**config.mk**
```make
export PLATFORM = asap7
export DESIGN_NAME = word_detector_rx
export DESIGN_NICKNAME = d
export VERILOG_FILES = /design/src/rtl/word_pkg.sv /design/src/rtl/word_matcher.sv /design/src/rtl/word_detector_rx.sv
export SDC_FILE = /design/constraint.sdc
export NUM_CORES = 1
export LEC_CHECK = 0
export BUFFER_PORTS_ARGS = -buffer_cell BUFx3_ASAP7_75t_R
export CAP_MARGIN = 20
export CORE_ASPECT_RATIO = 1.4
export CORE_MARGIN = 3
export CORE_UTILIZATION = 35
export CORNER = WC
export DETAILED_ROUTE_END_ITERATION = 16
export PLACE_DENSITY = 0.65
export SYNTH_ARGS = -nofsm -noshare
export SYNTH_HDL_FRONTEND = slang
export SYNTH_SLANG_ARGS = --single-unit
```
**constraint.sdc**
```tcl
# times in ps, capacitances in fF
create_clock -name clk -period 560 [get_ports clk]
set_clock_uncertainty 10 [all_clocks]
set_input_delay 112 -clock clk [delete_from_list [all_inputs] [get_ports clk]]
set_output_delay 112 -clock clk [all_outputs]
set_load 0.5 [all_outputs]
```
**src/rtl/word_pkg.sv**
```systemverilog
// Shared constants for the word receiver: the two frames, select decoding,
// last_word encodings and the lock state type.
package word_pkg;

  localparam int WORD_A_LEN = 9;
  localparam int WORD_B_LEN = 7;

  // Index 0 is the first byte on the wire.
  localparam logic [0:WORD_A_LEN-1][7:0] WORD_A =
    {8'h47, 8'h75, 8'h61, 8'h74, 8'h65, 8'h6D, 8'h61, 8'h6C, 8'h61};
  localparam logic [0:WORD_B_LEN-1][7:0] WORD_B =
    {8'h51, 8'h51, 8'h75, 8'h65, 8'h74, 8'h7A, 8'h61};

  typedef enum logic [1:0] {
    LW_NONE = 2'b00,
    LW_A    = 2'b01,
    LW_B    = 2'b10
  } last_word_t;

  typedef logic [0:0] lock_state_t;
  localparam lock_state_t UNLOCKED = 1'b0;
  localparam lock_state_t LOCKED   = 1'b1;

  // 00 and 11 select WORD_A, 01 and 10 select WORD_B.
  function automatic logic sel_is_a(input logic [1:0] sel);
    return (sel == 2'b00) || (sel == 2'b11);
  endfunction

endpackage

```
**src/rtl/word_matcher.sv**
```systemverilog
// Tracks progress through one fixed frame; flags completion and mismatch
// combinationally for the byte currently presented.
module word_matcher
  import word_pkg::*;
#(
  parameter int                     LEN             = 2,
  parameter logic [0:LEN-1][7:0]    FRAME           = '0,
  parameter bit                     PREFIX_FALLBACK = 1'b1
) (
  input  logic       clk,
  input  logic       reset,
  input  logic [7:0] q_in,
  input  logic       in_valid,
  output logic       done,
  output logic       mismatch
);

  localparam int IDX_W = $clog2(LEN);

  logic [IDX_W-1:0] idx_reg, idx_next, fallback;
  logic [7:0]       expected;
  logic             hit, final_byte, pre_ok;

  // On a mismatch at idx i, the new index is the longest k <= i such that
  // FRAME[0..k-1] equals FRAME[i-k+1..i-1] followed by q_in.
  always_comb begin
    expected = '0;
    fallback = '0;
    pre_ok   = 1'b0;
    for (int i = 0; i < LEN; i++) begin
      if (idx_reg == IDX_W'(i)) begin
        expected = FRAME[i];
        if (PREFIX_FALLBACK) begin
          for (int k = 1; k <= i; k++) begin
            pre_ok = (q_in == FRAME[k-1]);
            for (int j = 0; j < k - 1; j++) begin
              if (FRAME[j] != FRAME[i-k+1+j]) pre_ok = 1'b0;
            end
            if (pre_ok) fallback = IDX_W'(k);
          end
        end
      end
    end
  end

  assign hit        = (q_in == expected);
  assign final_byte = (idx_reg == IDX_W'(LEN - 1));
  assign done       = in_valid && hit && final_byte;
  assign mismatch   = in_valid && !hit;

  always_comb begin
    idx_next = idx_reg;
    if (in_valid) begin
      if (hit) idx_next = final_byte ? '0 : idx_reg + IDX_W'(1);
      else     idx_next = fallback;
    end
  end

  always_ff @(posedge clk or posedge reset) begin
    if (reset) idx_reg <= '0;
    else       idx_reg <= idx_next;
  end

endmodule

```
**src/rtl/word_detector_rx.sv**
```systemverilog
// Receive-side word detector: two parallel frame matchers, match counters,
// last-word register and a lock tracker against the selected word.
module word_detector_rx
  import word_pkg::*;
#(
  parameter int CNT_W = 8
) (
  input  logic             clk,
  input  logic             reset,
  input  logic [7:0]       q_in,
  input  logic             in_valid,
  input  logic [1:0]       select,
  output logic             match_a,
  output logic             match_b,
  output logic [CNT_W-1:0] count_a,
  output logic [CNT_W-1:0] count_b,
  output logic [1:0]       last_word,
  output logic             locked,
  output logic             err
);

  logic done_a, done_b, mis_a, mis_b;
  logic expect_a, sel_changed, exp_done, exp_mis, err_next;
  logic exp_a_reg, match_a_reg, match_b_reg, err_reg;
  logic [CNT_W-1:0] count_a_reg, count_b_reg;
  last_word_t  last_word_reg;
  lock_state_t state_reg, state_next;

  word_matcher #(.LEN(WORD_A_LEN), .FRAME(WORD_A), .PREFIX_FALLBACK(1'b1)) u_match_a (
    .clk(clk), .reset(reset), .q_in(q_in), .in_valid(in_valid),
    .done(done_a), .mismatch(mis_a)
  );

  word_matcher #(.LEN(WORD_B_LEN), .FRAME(WORD_B), .PREFIX_FALLBACK(1'b1)) u_match_b (
    .clk(clk), .reset(reset), .q_in(q_in), .in_valid(in_valid),
    .done(done_b), .mismatch(mis_b)
  );

  // Completion is judged against the selection presented this cycle.
  assign expect_a    = sel_is_a(select);
  assign sel_changed = (expect_a != exp_a_reg);
  assign exp_done    = expect_a ? done_a : done_b;
  assign exp_mis     = expect_a ? mis_a : mis_b;

  always_comb begin
    state_next = state_reg;
    err_next   = 1'b0;
    case (state_reg)
      UNLOCKED: if (exp_done) state_next = LOCKED;
      LOCKED: begin
        if (exp_done) begin
          state_next = LOCKED;
        end else if (sel_changed) begin
          state_next = UNLOCKED;
        end else if (exp_mis) begin
          state_next = UNLOCKED;
          err_next   = 1'b1;
        end
      end
      default: state_next = UNLOCKED;
    endcase
  end

  always_ff @(posedge clk or posedge reset) begin
    if (reset) begin
      state_reg     <= UNLOCKED;
      exp_a_reg     <= 1'b1;
      err_reg       <= 1'b0;
      match_a_reg   <= 1'b0;
      match_b_reg   <= 1'b0;
      count_a_reg   <= '0;
      count_b_reg   <= '0;
      last_word_reg <= LW_NONE;
    end else begin
      state_reg   <= state_next;
      exp_a_reg   <= expect_a;
      err_reg     <= err_next;
      match_a_reg <= done_a;
      match_b_reg <= done_b;
      if (done_a) count_a_reg <= count_a_reg + CNT_W'(1);
      if (done_b) count_b_reg <= count_b_reg + CNT_W'(1);
      if (done_a)      last_word_reg <= LW_A;
      else if (done_b) last_word_reg <= LW_B;
    end
  end

  assign match_a   = match_a_reg;
  assign match_b   = match_b_reg;
  assign count_a   = count_a_reg;
  assign count_b   = count_b_reg;
  assign last_word = last_word_reg;
  assign locked    = (state_reg == LOCKED);
  assign err       = err_reg;

endmodule
```
# After elaboration in Yosys (flattened, before gate mapping)

Cells that the tools add are included.

Register bits: 30
Bits in latches: 0
Memories kept: 0
Memory bits (writable): 0
Output and inout bits: 22
ROM bits: 0

Mux-type cells: 61
Divide/modulo/power cells: 0
Shifts and indexed selects: 0
Eq/ne operators: 20
Magnitude comparators: 0
Reductions and logical operators: 13
Add/sub/neg operators: 4
Multiply operators: 0
Bitwise operators: 1

Operators with widths:

| cell                  | number |
|---|---|
| $mux W7               | 16 |
| $mux W4               | 17 |
| $mux W3               | 13 |
| $add A8 B1 Y8 const B | 2 |
| $eq A4 B3 Y1 const B  | 4 |
| $eq A8 B7 Y1          | 2 |
| $eq A8 B7 Y1 const B  | 2 |
| $mux W1               | 12 |
| $eq A3 B3 Y1 const B  | 3 |
| $eq A4 B2 Y1 const B  | 2 |
| $eq A3 B2 Y1 const B  | 2 |
| $logic_and A1 B1 Y1   | 6 |
| $add A4 B1 Y4 const B | 1 |
| $eq A4 B1 Y1 const B  | 1 |
| $eq A4 B4 Y1 const B  | 1 |
| $logic_not A4 Y1      | 1 |
| $mux W2               | 2 |
| $add A3 B1 Y3 const B | 1 |
| $eq A3 B1 Y1 const B  | 1 |
| $logic_not A3 Y1      | 1 |
| $eq A2 B2 Y1 const B  | 1 |
| $logic_not A1 Y1      | 2 |
| $logic_not A2 Y1      | 1 |
| $pmux W1 S2           | 1 |
| 4 further kinds       | 4 |

# Longest topological paths before layout

Gate-level depths: netlist (run 1).

Depth in word-level cells: 18
Depth in mapped cells: 9

# By module

Synthesis (run 1) repeated with hierarchy kept, for this count alone.

Cells, all modules: 228
Area total of the unflattened synthesis: 30.472 sq um

Modules (own cells, without submodules):

| module                   | instances | area an instance (sq um) | cells each |
|---|---|---|---|
| word_detector_rx         | 1         | 14.930                   | 92 |
| word_matcher (u_match_a) | 1         | 8.340                    | 70 |
| word_matcher (u_match_b) | 1         | 7.203                    | 66 |

# Worst setup path after synthesis (run 1)

OpenSTA, ideal clock, no wires.

Path type: register -> register
Start point: register u_match_a.idx_reg[1]
End point: register count_a_reg[6], in the netlist count_a[6]
Data required time: 515.7 ps
Cell stages (with the launch flop): 9
Arrival time: 511.2 ps
Setup time: 34.3 ps
Setup slack: 4.5 ps
Period minus slack after synthesis: 555.5 ps
Buffers on the path: 1
Cell sequence: DFFASRHQNx1 > AND3x1 > NOR2x1 > XNOR2x2 > AND5x1 > AND4x1 > BUFx2 > AND5x1 > XNOR2x2

Word-level cells in the longest chain between the ends: 13
Elaborated cells between the ends (all ways): 21
Those cells by class: 9 x eq/ne; 9 x mux; 3 x reduce/logical

Ends and longest elaborated chain:

| element                  | RTL line               | text |
|---|---|---|
| start: declaration       | word_matcher.sv:20     | `logic [IDX_W-1:0] idx_reg, idx_next, fallback;` |
| start signal: assignment | word_matcher.sv:61     | `else idx_reg <= idx_next;` |
| $logic_not A4 Y1         | word_matcher.sv:31     | `if (idx_reg == IDX_W'(i)) begin` |
| $mux W7 (9 in series)    | word_matcher.sv:31     |  |
| $eq A8 B7 Y1             | word_matcher.sv:46     | `assign hit = (q_in == expected);` |
| $logic_and A1 B1 Y1      | word_matcher.sv:48     | `assign done = in_valid && hit && final_byte;` |
| $logic_and A1 B1 Y1 (*)  | word_matcher.sv:48     |  |
| end signal: assignment   | word_detector_rx.sv:80 | `if (done_a) count_a_reg <= count_a_reg + CNT_W'(1);` |
| end: declaration         | word_detector_rx.sv:25 | `logic [CNT_W-1:0] count_a_reg, count_b_reg;` |

Mark *: on every way between the ends. The rest lies on a longest branch, timed or not.
A chain may end at the register's enable or synchronous reset.

# Worst setup path after layout (run 1)

Start point: register u_match_a.idx_reg[1]
End point: register count_a_reg[2], in the netlist count_a[2]

The elaborated chain is that of the path after synthesis.

==> impl_summary.md, run 1 <==
Critical path
The worst setup path is launched from a flop. The flop-to-flop setup slack is 17 ps. The setup path with the least slack is of type flop to flop. The length in cells of the worst reg-to-reg path is 8.

STA classifies the critical path endpoint as a flop. In this run the worst setup path begins at u_match_a.idx_reg[1]. In this run the critical register-to-register path is launched from u_match_a.idx_reg[1]. The end point of the critical path is count_a[2]. At the worst endpoint, the arrival time is 584 ps. The maximum fanout count along the critical path is 6. The worst register-to-register path ends at count_a[2].

For the worst setup path, the data required time is 601 ps.

Timing
The transition time at the pin with the least slew margin is 206.7 ps. Hold timing on the final database bottoms out at a slack of 57.40 ps. The number of hold violations in the final report was 0. The highest attainable clock frequency is 1841 MHz.

Measured against its own limit, the worst slew margin works out to 35.42%. The final setup violation count is 0. The number of pins exceeding their max-slew limit in the final report is 0. The share of the clock period used by the worst path after layout is 97.00%. The smallest clock period supported by the final layout is computed as 543.2 ps. Setup slack closes at 16.80 ps. Setup repair after global routing left no endpoint under its margin.

Place
The wire-length estimate of the detail-placed layout is 529.8 um. The count of port buffers added during placement is 34. Before CTS, the worst setup slack after placement is -6.198 ps. The routability congestion estimate is 0.5085. The post-placement cell area is 36.39 um^2.

Routing
After the first detailed-routing iteration, the DRC count stood at 53. After detailed routing, the average wire length per cell comes to 1.668 um. The M3 layer wire length in the routed design is 334 um.

The antenna violation net count after detailed routing is 0. The routed layout has 2185 vias. The M2 wire length is 229 um. The routed wire length is 642 um.

The first detailed-routing pass took 4 iterations. The sum of M4 wire segment lengths after detailed routing is 51 um. The number of vias per cell after detailed routing is 5.675. For this run, design rule violations remaining after detail routing come to 0.

CTS
The insertion delay of the later-clocked pin in the worst-skew pair is 76 ps. After clock tree synthesis, the clock-pin slew on the worst setup and hold paths is 46 ps. The clock tree from TritonCTS is done. The H-tree was split into 2 levels. The root buffer cell is BUFx2_ASAP7_75t_R. In this run the deepest clock path goes through 2 buffers.

The clock buffer count from CTS is 5. The number of hold buffers added after CTS was 0. Clock tree synthesis found a total of 30 sinks.

Cells and area
The share of post-route cells with drive strength above 1 is 36.16%. The design area is 37.67 um^2. After the last flow step, the layout net total stands at 319. The synthesis-to-layout area growth is 28.43%. The repair_antennas step left the layout with diodes totalling 0. Cells fill 46.66% of the core in the end.

GRT
The largest net degree at the start of global routing is 31. The via count of the first global-routing pass is 2107. The global-route wire length before repair is 1025 um. The overall routing resource usage is 3.402%. Global routing finished with a remaining overflow of 0.

Logic synthesis
The top cell type's share of synthesized area is 38.77%. The combined area of all synthesized cells is 29.34 um^2. The total of warnings raised by yosys is 1. In this run, distinct cell masters in the synthesized netlist total 30.

Synthesis handed over a netlist of 222 instances. The synthesized design contains 30 register bits. The library cell occupying the most area in the post-synthesis netlist is DFFASRHQNx1_ASAP7_75t_R. Dividing the synthesized area by the synthesized cell count gives 0.1321 um^2. The share of the Yosys chip area taken by registers is 38.77%. Yosys attributes the largest share of cell area to DFFASRHQNx1_ASAP7_75t_R 39%, XNOR2x2_ASAP7_75t_R 9.8%, INVx1_ASAP7_75t_R 6.1%.

Floorplanning
The floorplan has 39 rows. The top-level port count is 35. The horizontal extent of the die is 13.74 um.

The initial utilization of the core area, before any placement, comes to 36.33%. The die covers 231.2 um^2. The y dimension of the die is 16.83 um. The region available for standard cell placement spans 80.74 um^2.

Min path
The worst hold-check path type is input port to flop.

Job
Max-cap violations in this run came to 0.

Power
The worst IR drop on VDD is 890.9 uV. The power density relative to cell area is 2201 nW/um^2. The analysis attributes to cell leakage a power of 432.3 nW.

Run status
The flow ran to the end, and the final reports show no timing, DRC or antenna violations.
[stage by stage]
stage | power, W | setup TNS, ps | instances
after floorplan | 0.00004481 | 0 | 251
after global routing | 0.00008645 | 0 | 385
after global placement | 0.00004827 | 0 | 372
final | 0.00008293 | 0 | 385
after detailed placement | 0.00004827 | -7.355 | 372
after CTS | 0.00008365 | 0 | 383
[placed cells by master, fill, tap and decap left out, drive strengths merged]
cell type,netlist,final
AND2,10,10
AND3,8,8
AND4,8,8
AND5,2,2
AO21,14,14
AO31,1,1
AO32,3,3
AOI21,4,4
AOI211,2,2
AOI22,1,1
BUF,11,67
DFFASRHQN,30,30
INV,42,42
NAND2,9,9
NOR2,7,7
NOR3,2,2
OA21,3,3
OA211,5,5
OAI21,5,5
OAI22,1,1
OR2,4,4
OR3,16,16
OR4,7,7
OR5,6,6
TIEHI,1,30
XNOR2,20,20
[cells by family after synthesis]
kind of cell | share of synthesized area, %
XOR/XNOR | 11.03
AO/OA/AOI/OAI | 14.96
other | 0.1491
buffers and inverters | 9.493
flip-flops | 38.77
AND/OR/NAND/NOR | 25.60
[layout make-up]
cell class,instances,area (um^2)
Fill cell,451,43.07
Tap cell,78,2.274
Multi-Input combinational cell,138,15.19
Clock buffer,8,0.8165
Tie cell,30,1.312
Timing Repair Buffer,59,4.841
Inverter,42,1.866
Sequential cell,30,11.37
[layer usage]
layer	vias up	part of all wire, %	GRT usage [%]
M1	880	-	-
M2	1183	36	6.579
M4	24	7.9	1.241
M5	0	4.0	1.399
M3	98	52	7.242
M6	0	0	0
M7	-	0	0
[worst min-delay path by stage]
stage / end / cells past startpoint / from / slack, ps
after floorplan: last_word[0] / 1 / last_word[0] / 69
after global placement: last_word[0] / 1 / last_word[0] / 73
after detailed placement: last_word[0] / 1 / last_word[0] / 74
after CTS: match_a / 2 / in_valid / 53
after global routing: match_a / 2 / in_valid / 50
final: match_a / 2 / in_valid / 57
[timing repair]
item	CTS	global route
pin swaps	0	2
setup buffers	3	2
gates cloned	0	0
setup endpoints to repair	3	3
resized for setup	0	3
[cell usage after synthesis, drive strengths merged]
cell	instances
AND2	10
AND3	8
AND4	8
AND5	2
AO21	14
AO31	1
AO32	3
AOI21	4
AOI211	2
AOI22	1
BUF	11
DFFASRHQN	30
INV	42
NAND2	9
NOR2	7
NOR3	2
OA21	3
OA211	5
OAI21	5
OAI22	1
OR2	4
OR3	16
OR4	7
OR5	6
TIEHI	1
XNOR2	20
[critical path, cell delays in order, from the launching register on]
cell and delay, ps:
DFFASRHQNx1_ASAP7_75t_R 125, INVx1_ASAP7_75t_R 55, AND4x1_ASAP7_75t_R 54, OR3x1_ASAP7_75t_R 27
AND5x1_ASAP7_75t_R 71, AND4x1_ASAP7_75t_R 68, BUFx2_ASAP7_75t_R 51, AO21x1_ASAP7_75t_R 31
AND2x2_ASAP7_75t_R 28
[where the power goes]
part | internal, W | leakage, nW | total (W) | switching [W]
clock | 0.0000189 | 13.2 | 0.0000356 | 0.0000167
combinational | 0.00000549 | 350 | 0.0000133 | 0.00000744
sequential | 0.0000336 | 69.3 | 0.0000340 | 0.000000328
Power figures use the tool's default switching activity.
==> run 2: changes to the inputs <==
CELL_PAD_IN_SITES_DETAIL_PLACEMENT = 0   (was default)
CELL_PAD_IN_SITES_GLOBAL_PLACEMENT = 1   (was default)
PLACE_DENSITY = 0.77   (was 0.65)
==> run 2 against run 1 <==
Critical path depth unchanged. Hold slack better by 4.3 ps. Combinational power about the same. Routed wire length up 0.16%. Clock power down 1%. Register-to-register slack worse by 11 ps. Critical endpoint is now count_b[5]. Via count up 1.7%. Maximum frequency down 2.0%. Utilization down 0.090 points. Final cell count down 0.26%. Critical path type unchanged.
==> impl_summary.md, run 2 (same netlist as run 1, synthesis figures left out) <==
Timing
The transition time at the pin with the least slew margin came to 201.3 ps (was 206.7 ps). The number of pins exceeding their max-slew limit in the final report is 0 (unchanged). Unrepaired setup endpoints after global routing: yes (was no). The final critical path time including I/O delays and setup is 554.2 ps (was 543.2 ps). The minimum setup slack in the final design was 5.763 ps (was 16.80 ps). The number of hold violations in the final report is 0 (unchanged). The highest attainable clock frequency was 1804 MHz (was 1841 MHz). The final setup violation count is 0 (unchanged).

The share of the clock period used by the worst path after layout is 98.97% (was 97.00%). The headroom to the max-slew limit came to 37.10% (was 35.42%).

Power
The internal power is 0.00005804 W (about the same). The leakage power of the design is 432.4 nW (was 432.3 nW). The switching share of total power was 29.12% (was 29.49%). The relative contribution of combinational cells to total power was 16.1% (was 16.0%). The worst IR drop on VDD is 742.1 uV (was 890.9 uV). The switching component of the power came to 0.00002402 W (was 0.00002446 W). The portion of total power attributed to sequential cells came to 41.2% (was 41.0%). The power density relative to cell area is 2194 nW/um^2 (was 2201 nW/um^2).

The clock group share of total power came to 42.7% (was 43.0%).

Routing
The routed wire length is 643 um (was 642 um). The antenna violation net count after detailed routing is 0 (unchanged). The M2 wire length was 240 um (was 229 um). The number of vias per cell after detailed routing is 5.789 (was 5.675). The average wire length per cell after detail routing came to 1.674 um (was 1.668 um).

The DRC violation total after the first TritonRoute iteration is 65 (was 53). The total via count after detailed routing was 2223 (was 2185). The post-detailed-route DRC marker count came to 0 (unchanged). The detailed-router iteration count before antenna repair is 2 (was 4). The highest signal layer in the routed design is M5 (unchanged).

The M3 layer wire length in the routed design came to 328 um (was 334 um). The sum of M4 wire segment lengths after detailed routing is 48 um (was 51 um).

Cells and area
The synthesis-to-layout area growth is 28.18% (was 28.43%). The share of post-route cells with drive strength above 1 was 35.62% (was 36.16%). Most used cells in the layout excluding fill and tap cells: 40 x INVx1_ASAP7_75t_R, 36 x BUFx3_ASAP7_75t_R, 30 x DFFASRHQNx1_ASAP7_75t_R, 30 x TIEHIx1_ASAP7_75t_R, 27 x BUFx2_ASAP7_75t_R (was 40 x INVx1_ASAP7_75t_R, 37 x BUFx3_ASAP7_75t_R, 30 x DFFASRHQNx1_ASAP7_75t_R, 30 x TIEHIx1_ASAP7_75t_R, 28 x BUFx2_ASAP7_75t_R). The core utilization of the finished layout is 46.57% (was 46.66%). The leading cell type in the layout, fill and taps excluded is INVx1_ASAP7_75t_R (unchanged). The number of nets in the layout is 318 (was 319).

The antenna diode count is 0 (unchanged). The design area is 37.60 um^2 (was 37.67 um^2).

Floorplanning
The top-level port count came to 35 (unchanged). The row count came to 39 (unchanged). The horizontal extent of the die came to 13.74 um (unchanged). The starting density of the core is 36.33% (unchanged).

The core area is 80.74 um^2 (unchanged). The y dimension of the die is 16.83 um (unchanged). The die area came to 231.2 um^2 (unchanged).

CTS
The clock tree from TritonCTS is done (unchanged). The maximum level of the CTS H-tree is 2 (unchanged). The number of sinks on the clock net was 30 (unchanged).

The clock buffer count from CTS is 5 (unchanged). The insertion delay of the later-clocked pin in the worst-skew pair came to 75 ps (was 76 ps). The maximum clock insertion buffer count came to 2 (unchanged). The root buffer cell is BUFx2_ASAP7_75t_R (unchanged). The clock slew at the register clock pins of the worst setup and hold paths came to 42 ps (was 46 ps).

Critical path
The classification of the worst setup path is flop to flop (unchanged). The data arrival time at the worst-slack endpoint is 591 ps (was 584 ps). The kind of end point of the critical path was a flop (unchanged).

The maximum fanout count along the critical path came to 5 (was 6). The startpoint class of the critical path is a flop (unchanged). The data required time of the critical path is 596 ps (was 601 ps).

Place
The half-perimeter wire length after placement is 516.6 um (was 529.8 um). The count of port buffers added during placement is 34 (unchanged). The routability congestion estimate is 0.5187 (was 0.5085). The post-placement worst setup slack is -12.48 ps (was -6.198 ps). The post-placement cell area was 36.25 um^2 (was 36.39 um^2).

Run status
Status: finished, final reports clean (unchanged).

GRT
The global-route wire length before repair was 1039 um (was 1025 um). The overall routing resource usage is 3.432% (was 3.402%). The largest net degree at the start of global routing is 31 (unchanged). The via count of the first global-routing pass is 2088 (was 2107). The remaining global-route overflow was 0 (unchanged).

Job
The max capacitance violation total came to 0 (unchanged).

Min path
The worst hold-check path type is input port to flop (unchanged).
==> run 2: cell count changes in the layout (fill, tap and decap cells not counted), sizes merged <==
| cell | change |
|---|---|
| BUF | -1 |
==> run 2: through the flow <==
| stage | hold WS [ps] | total power, W | TNS [ps] | cells |
|---|---|---|---|---|
| global route | 52.77 | 0.00008651 | -8.287 | 384 |
| global placement | 73.01 | 0.00004829 | -2.372 | 370 |
| CTS | 56.27 | 0.00008354 | 0 | 382 |
| detailed placement | 73.77 | 0.00004827 | -14.07 | 370 |
| finish | 61.71 | 0.00008250 | 0 | 384 |
| floorplan | 69.43 | 0.00004481 | 0 | 251 |
==> run 2: final cells by class <==
cell class	count	area, um^2
fillers	459	43.14
multi-input cells	138	15.13
flip-flops and latches	30	11.37
repair buffers	58	4.826
well taps	78	2.274
inverters	42	1.866
tie cells	30	1.312
clock buffers	8	0.8165
==> run 2: worst paths after layout <==
| path | slack, ps | depth (start not counted) | start | end |
|---|---|---|---|---|
| max | 6 | 8 | u_match_b.idx_reg[1] | count_b[5] |
| min | 62 | 2 | in_valid | match_a |
| max reg2reg | 6 | 8 | u_match_b.idx_reg[1] | count_b[5] |
| min reg2reg | 71 | 1 | last_word[0] | last_word[0] |
| max in group asynchronous | 377 | 2 | reset | exp_a_reg |
| min in group asynchronous | 68 | 2 | reset | last_word[0] |
==> run 2: critical path, cell delays in order, from the launching register on <==
cell and delay, ps:
DFFASRHQNx1_ASAP7_75t_R 123, BUFx6f_ASAP7_75t_R 43, OR3x1_ASAP7_75t_R 43, AO21x1_ASAP7_75t_R 30, AO32x1_ASAP7_75t_R 50, OR4x1_ASAP7_75t_R 58
OR5x1_ASAP7_75t_R 87, OR3x1_ASAP7_75t_R 59, XNOR2x1_ASAP7_75t_R 21
==> run 2: per-layer routing <==
metal  track usage, %  vias up
M7                  0        -
M6                  0        0
M5              1.381        0
M4              1.224       23
M3              7.101       88
M2              6.919     1234
M1                  -      878
==> run 2: power groups by stage <==
stage	logic (W)	registers [W]	clock network, W
6_report	0.0000133	0.0000340	0.0000352
3_3_place_gp	0.0000132	0.0000351	0
5_1_grt	0.0000142	0.0000340	0.0000384
3_5_place_dp	0.0000132	0.0000351	0
2_1_floorplan	0.00000981	0.0000350	0
4_1_cts	0.0000132	0.0000340	0.0000363
==> run 2: what timing repair did <==
item                                    CTS  global route
resized for setup                         0             1
endpoints found under the setup margin    2             2
hold buffers                              0             0
setup buffers                             4             2
pin swaps                                 3             3
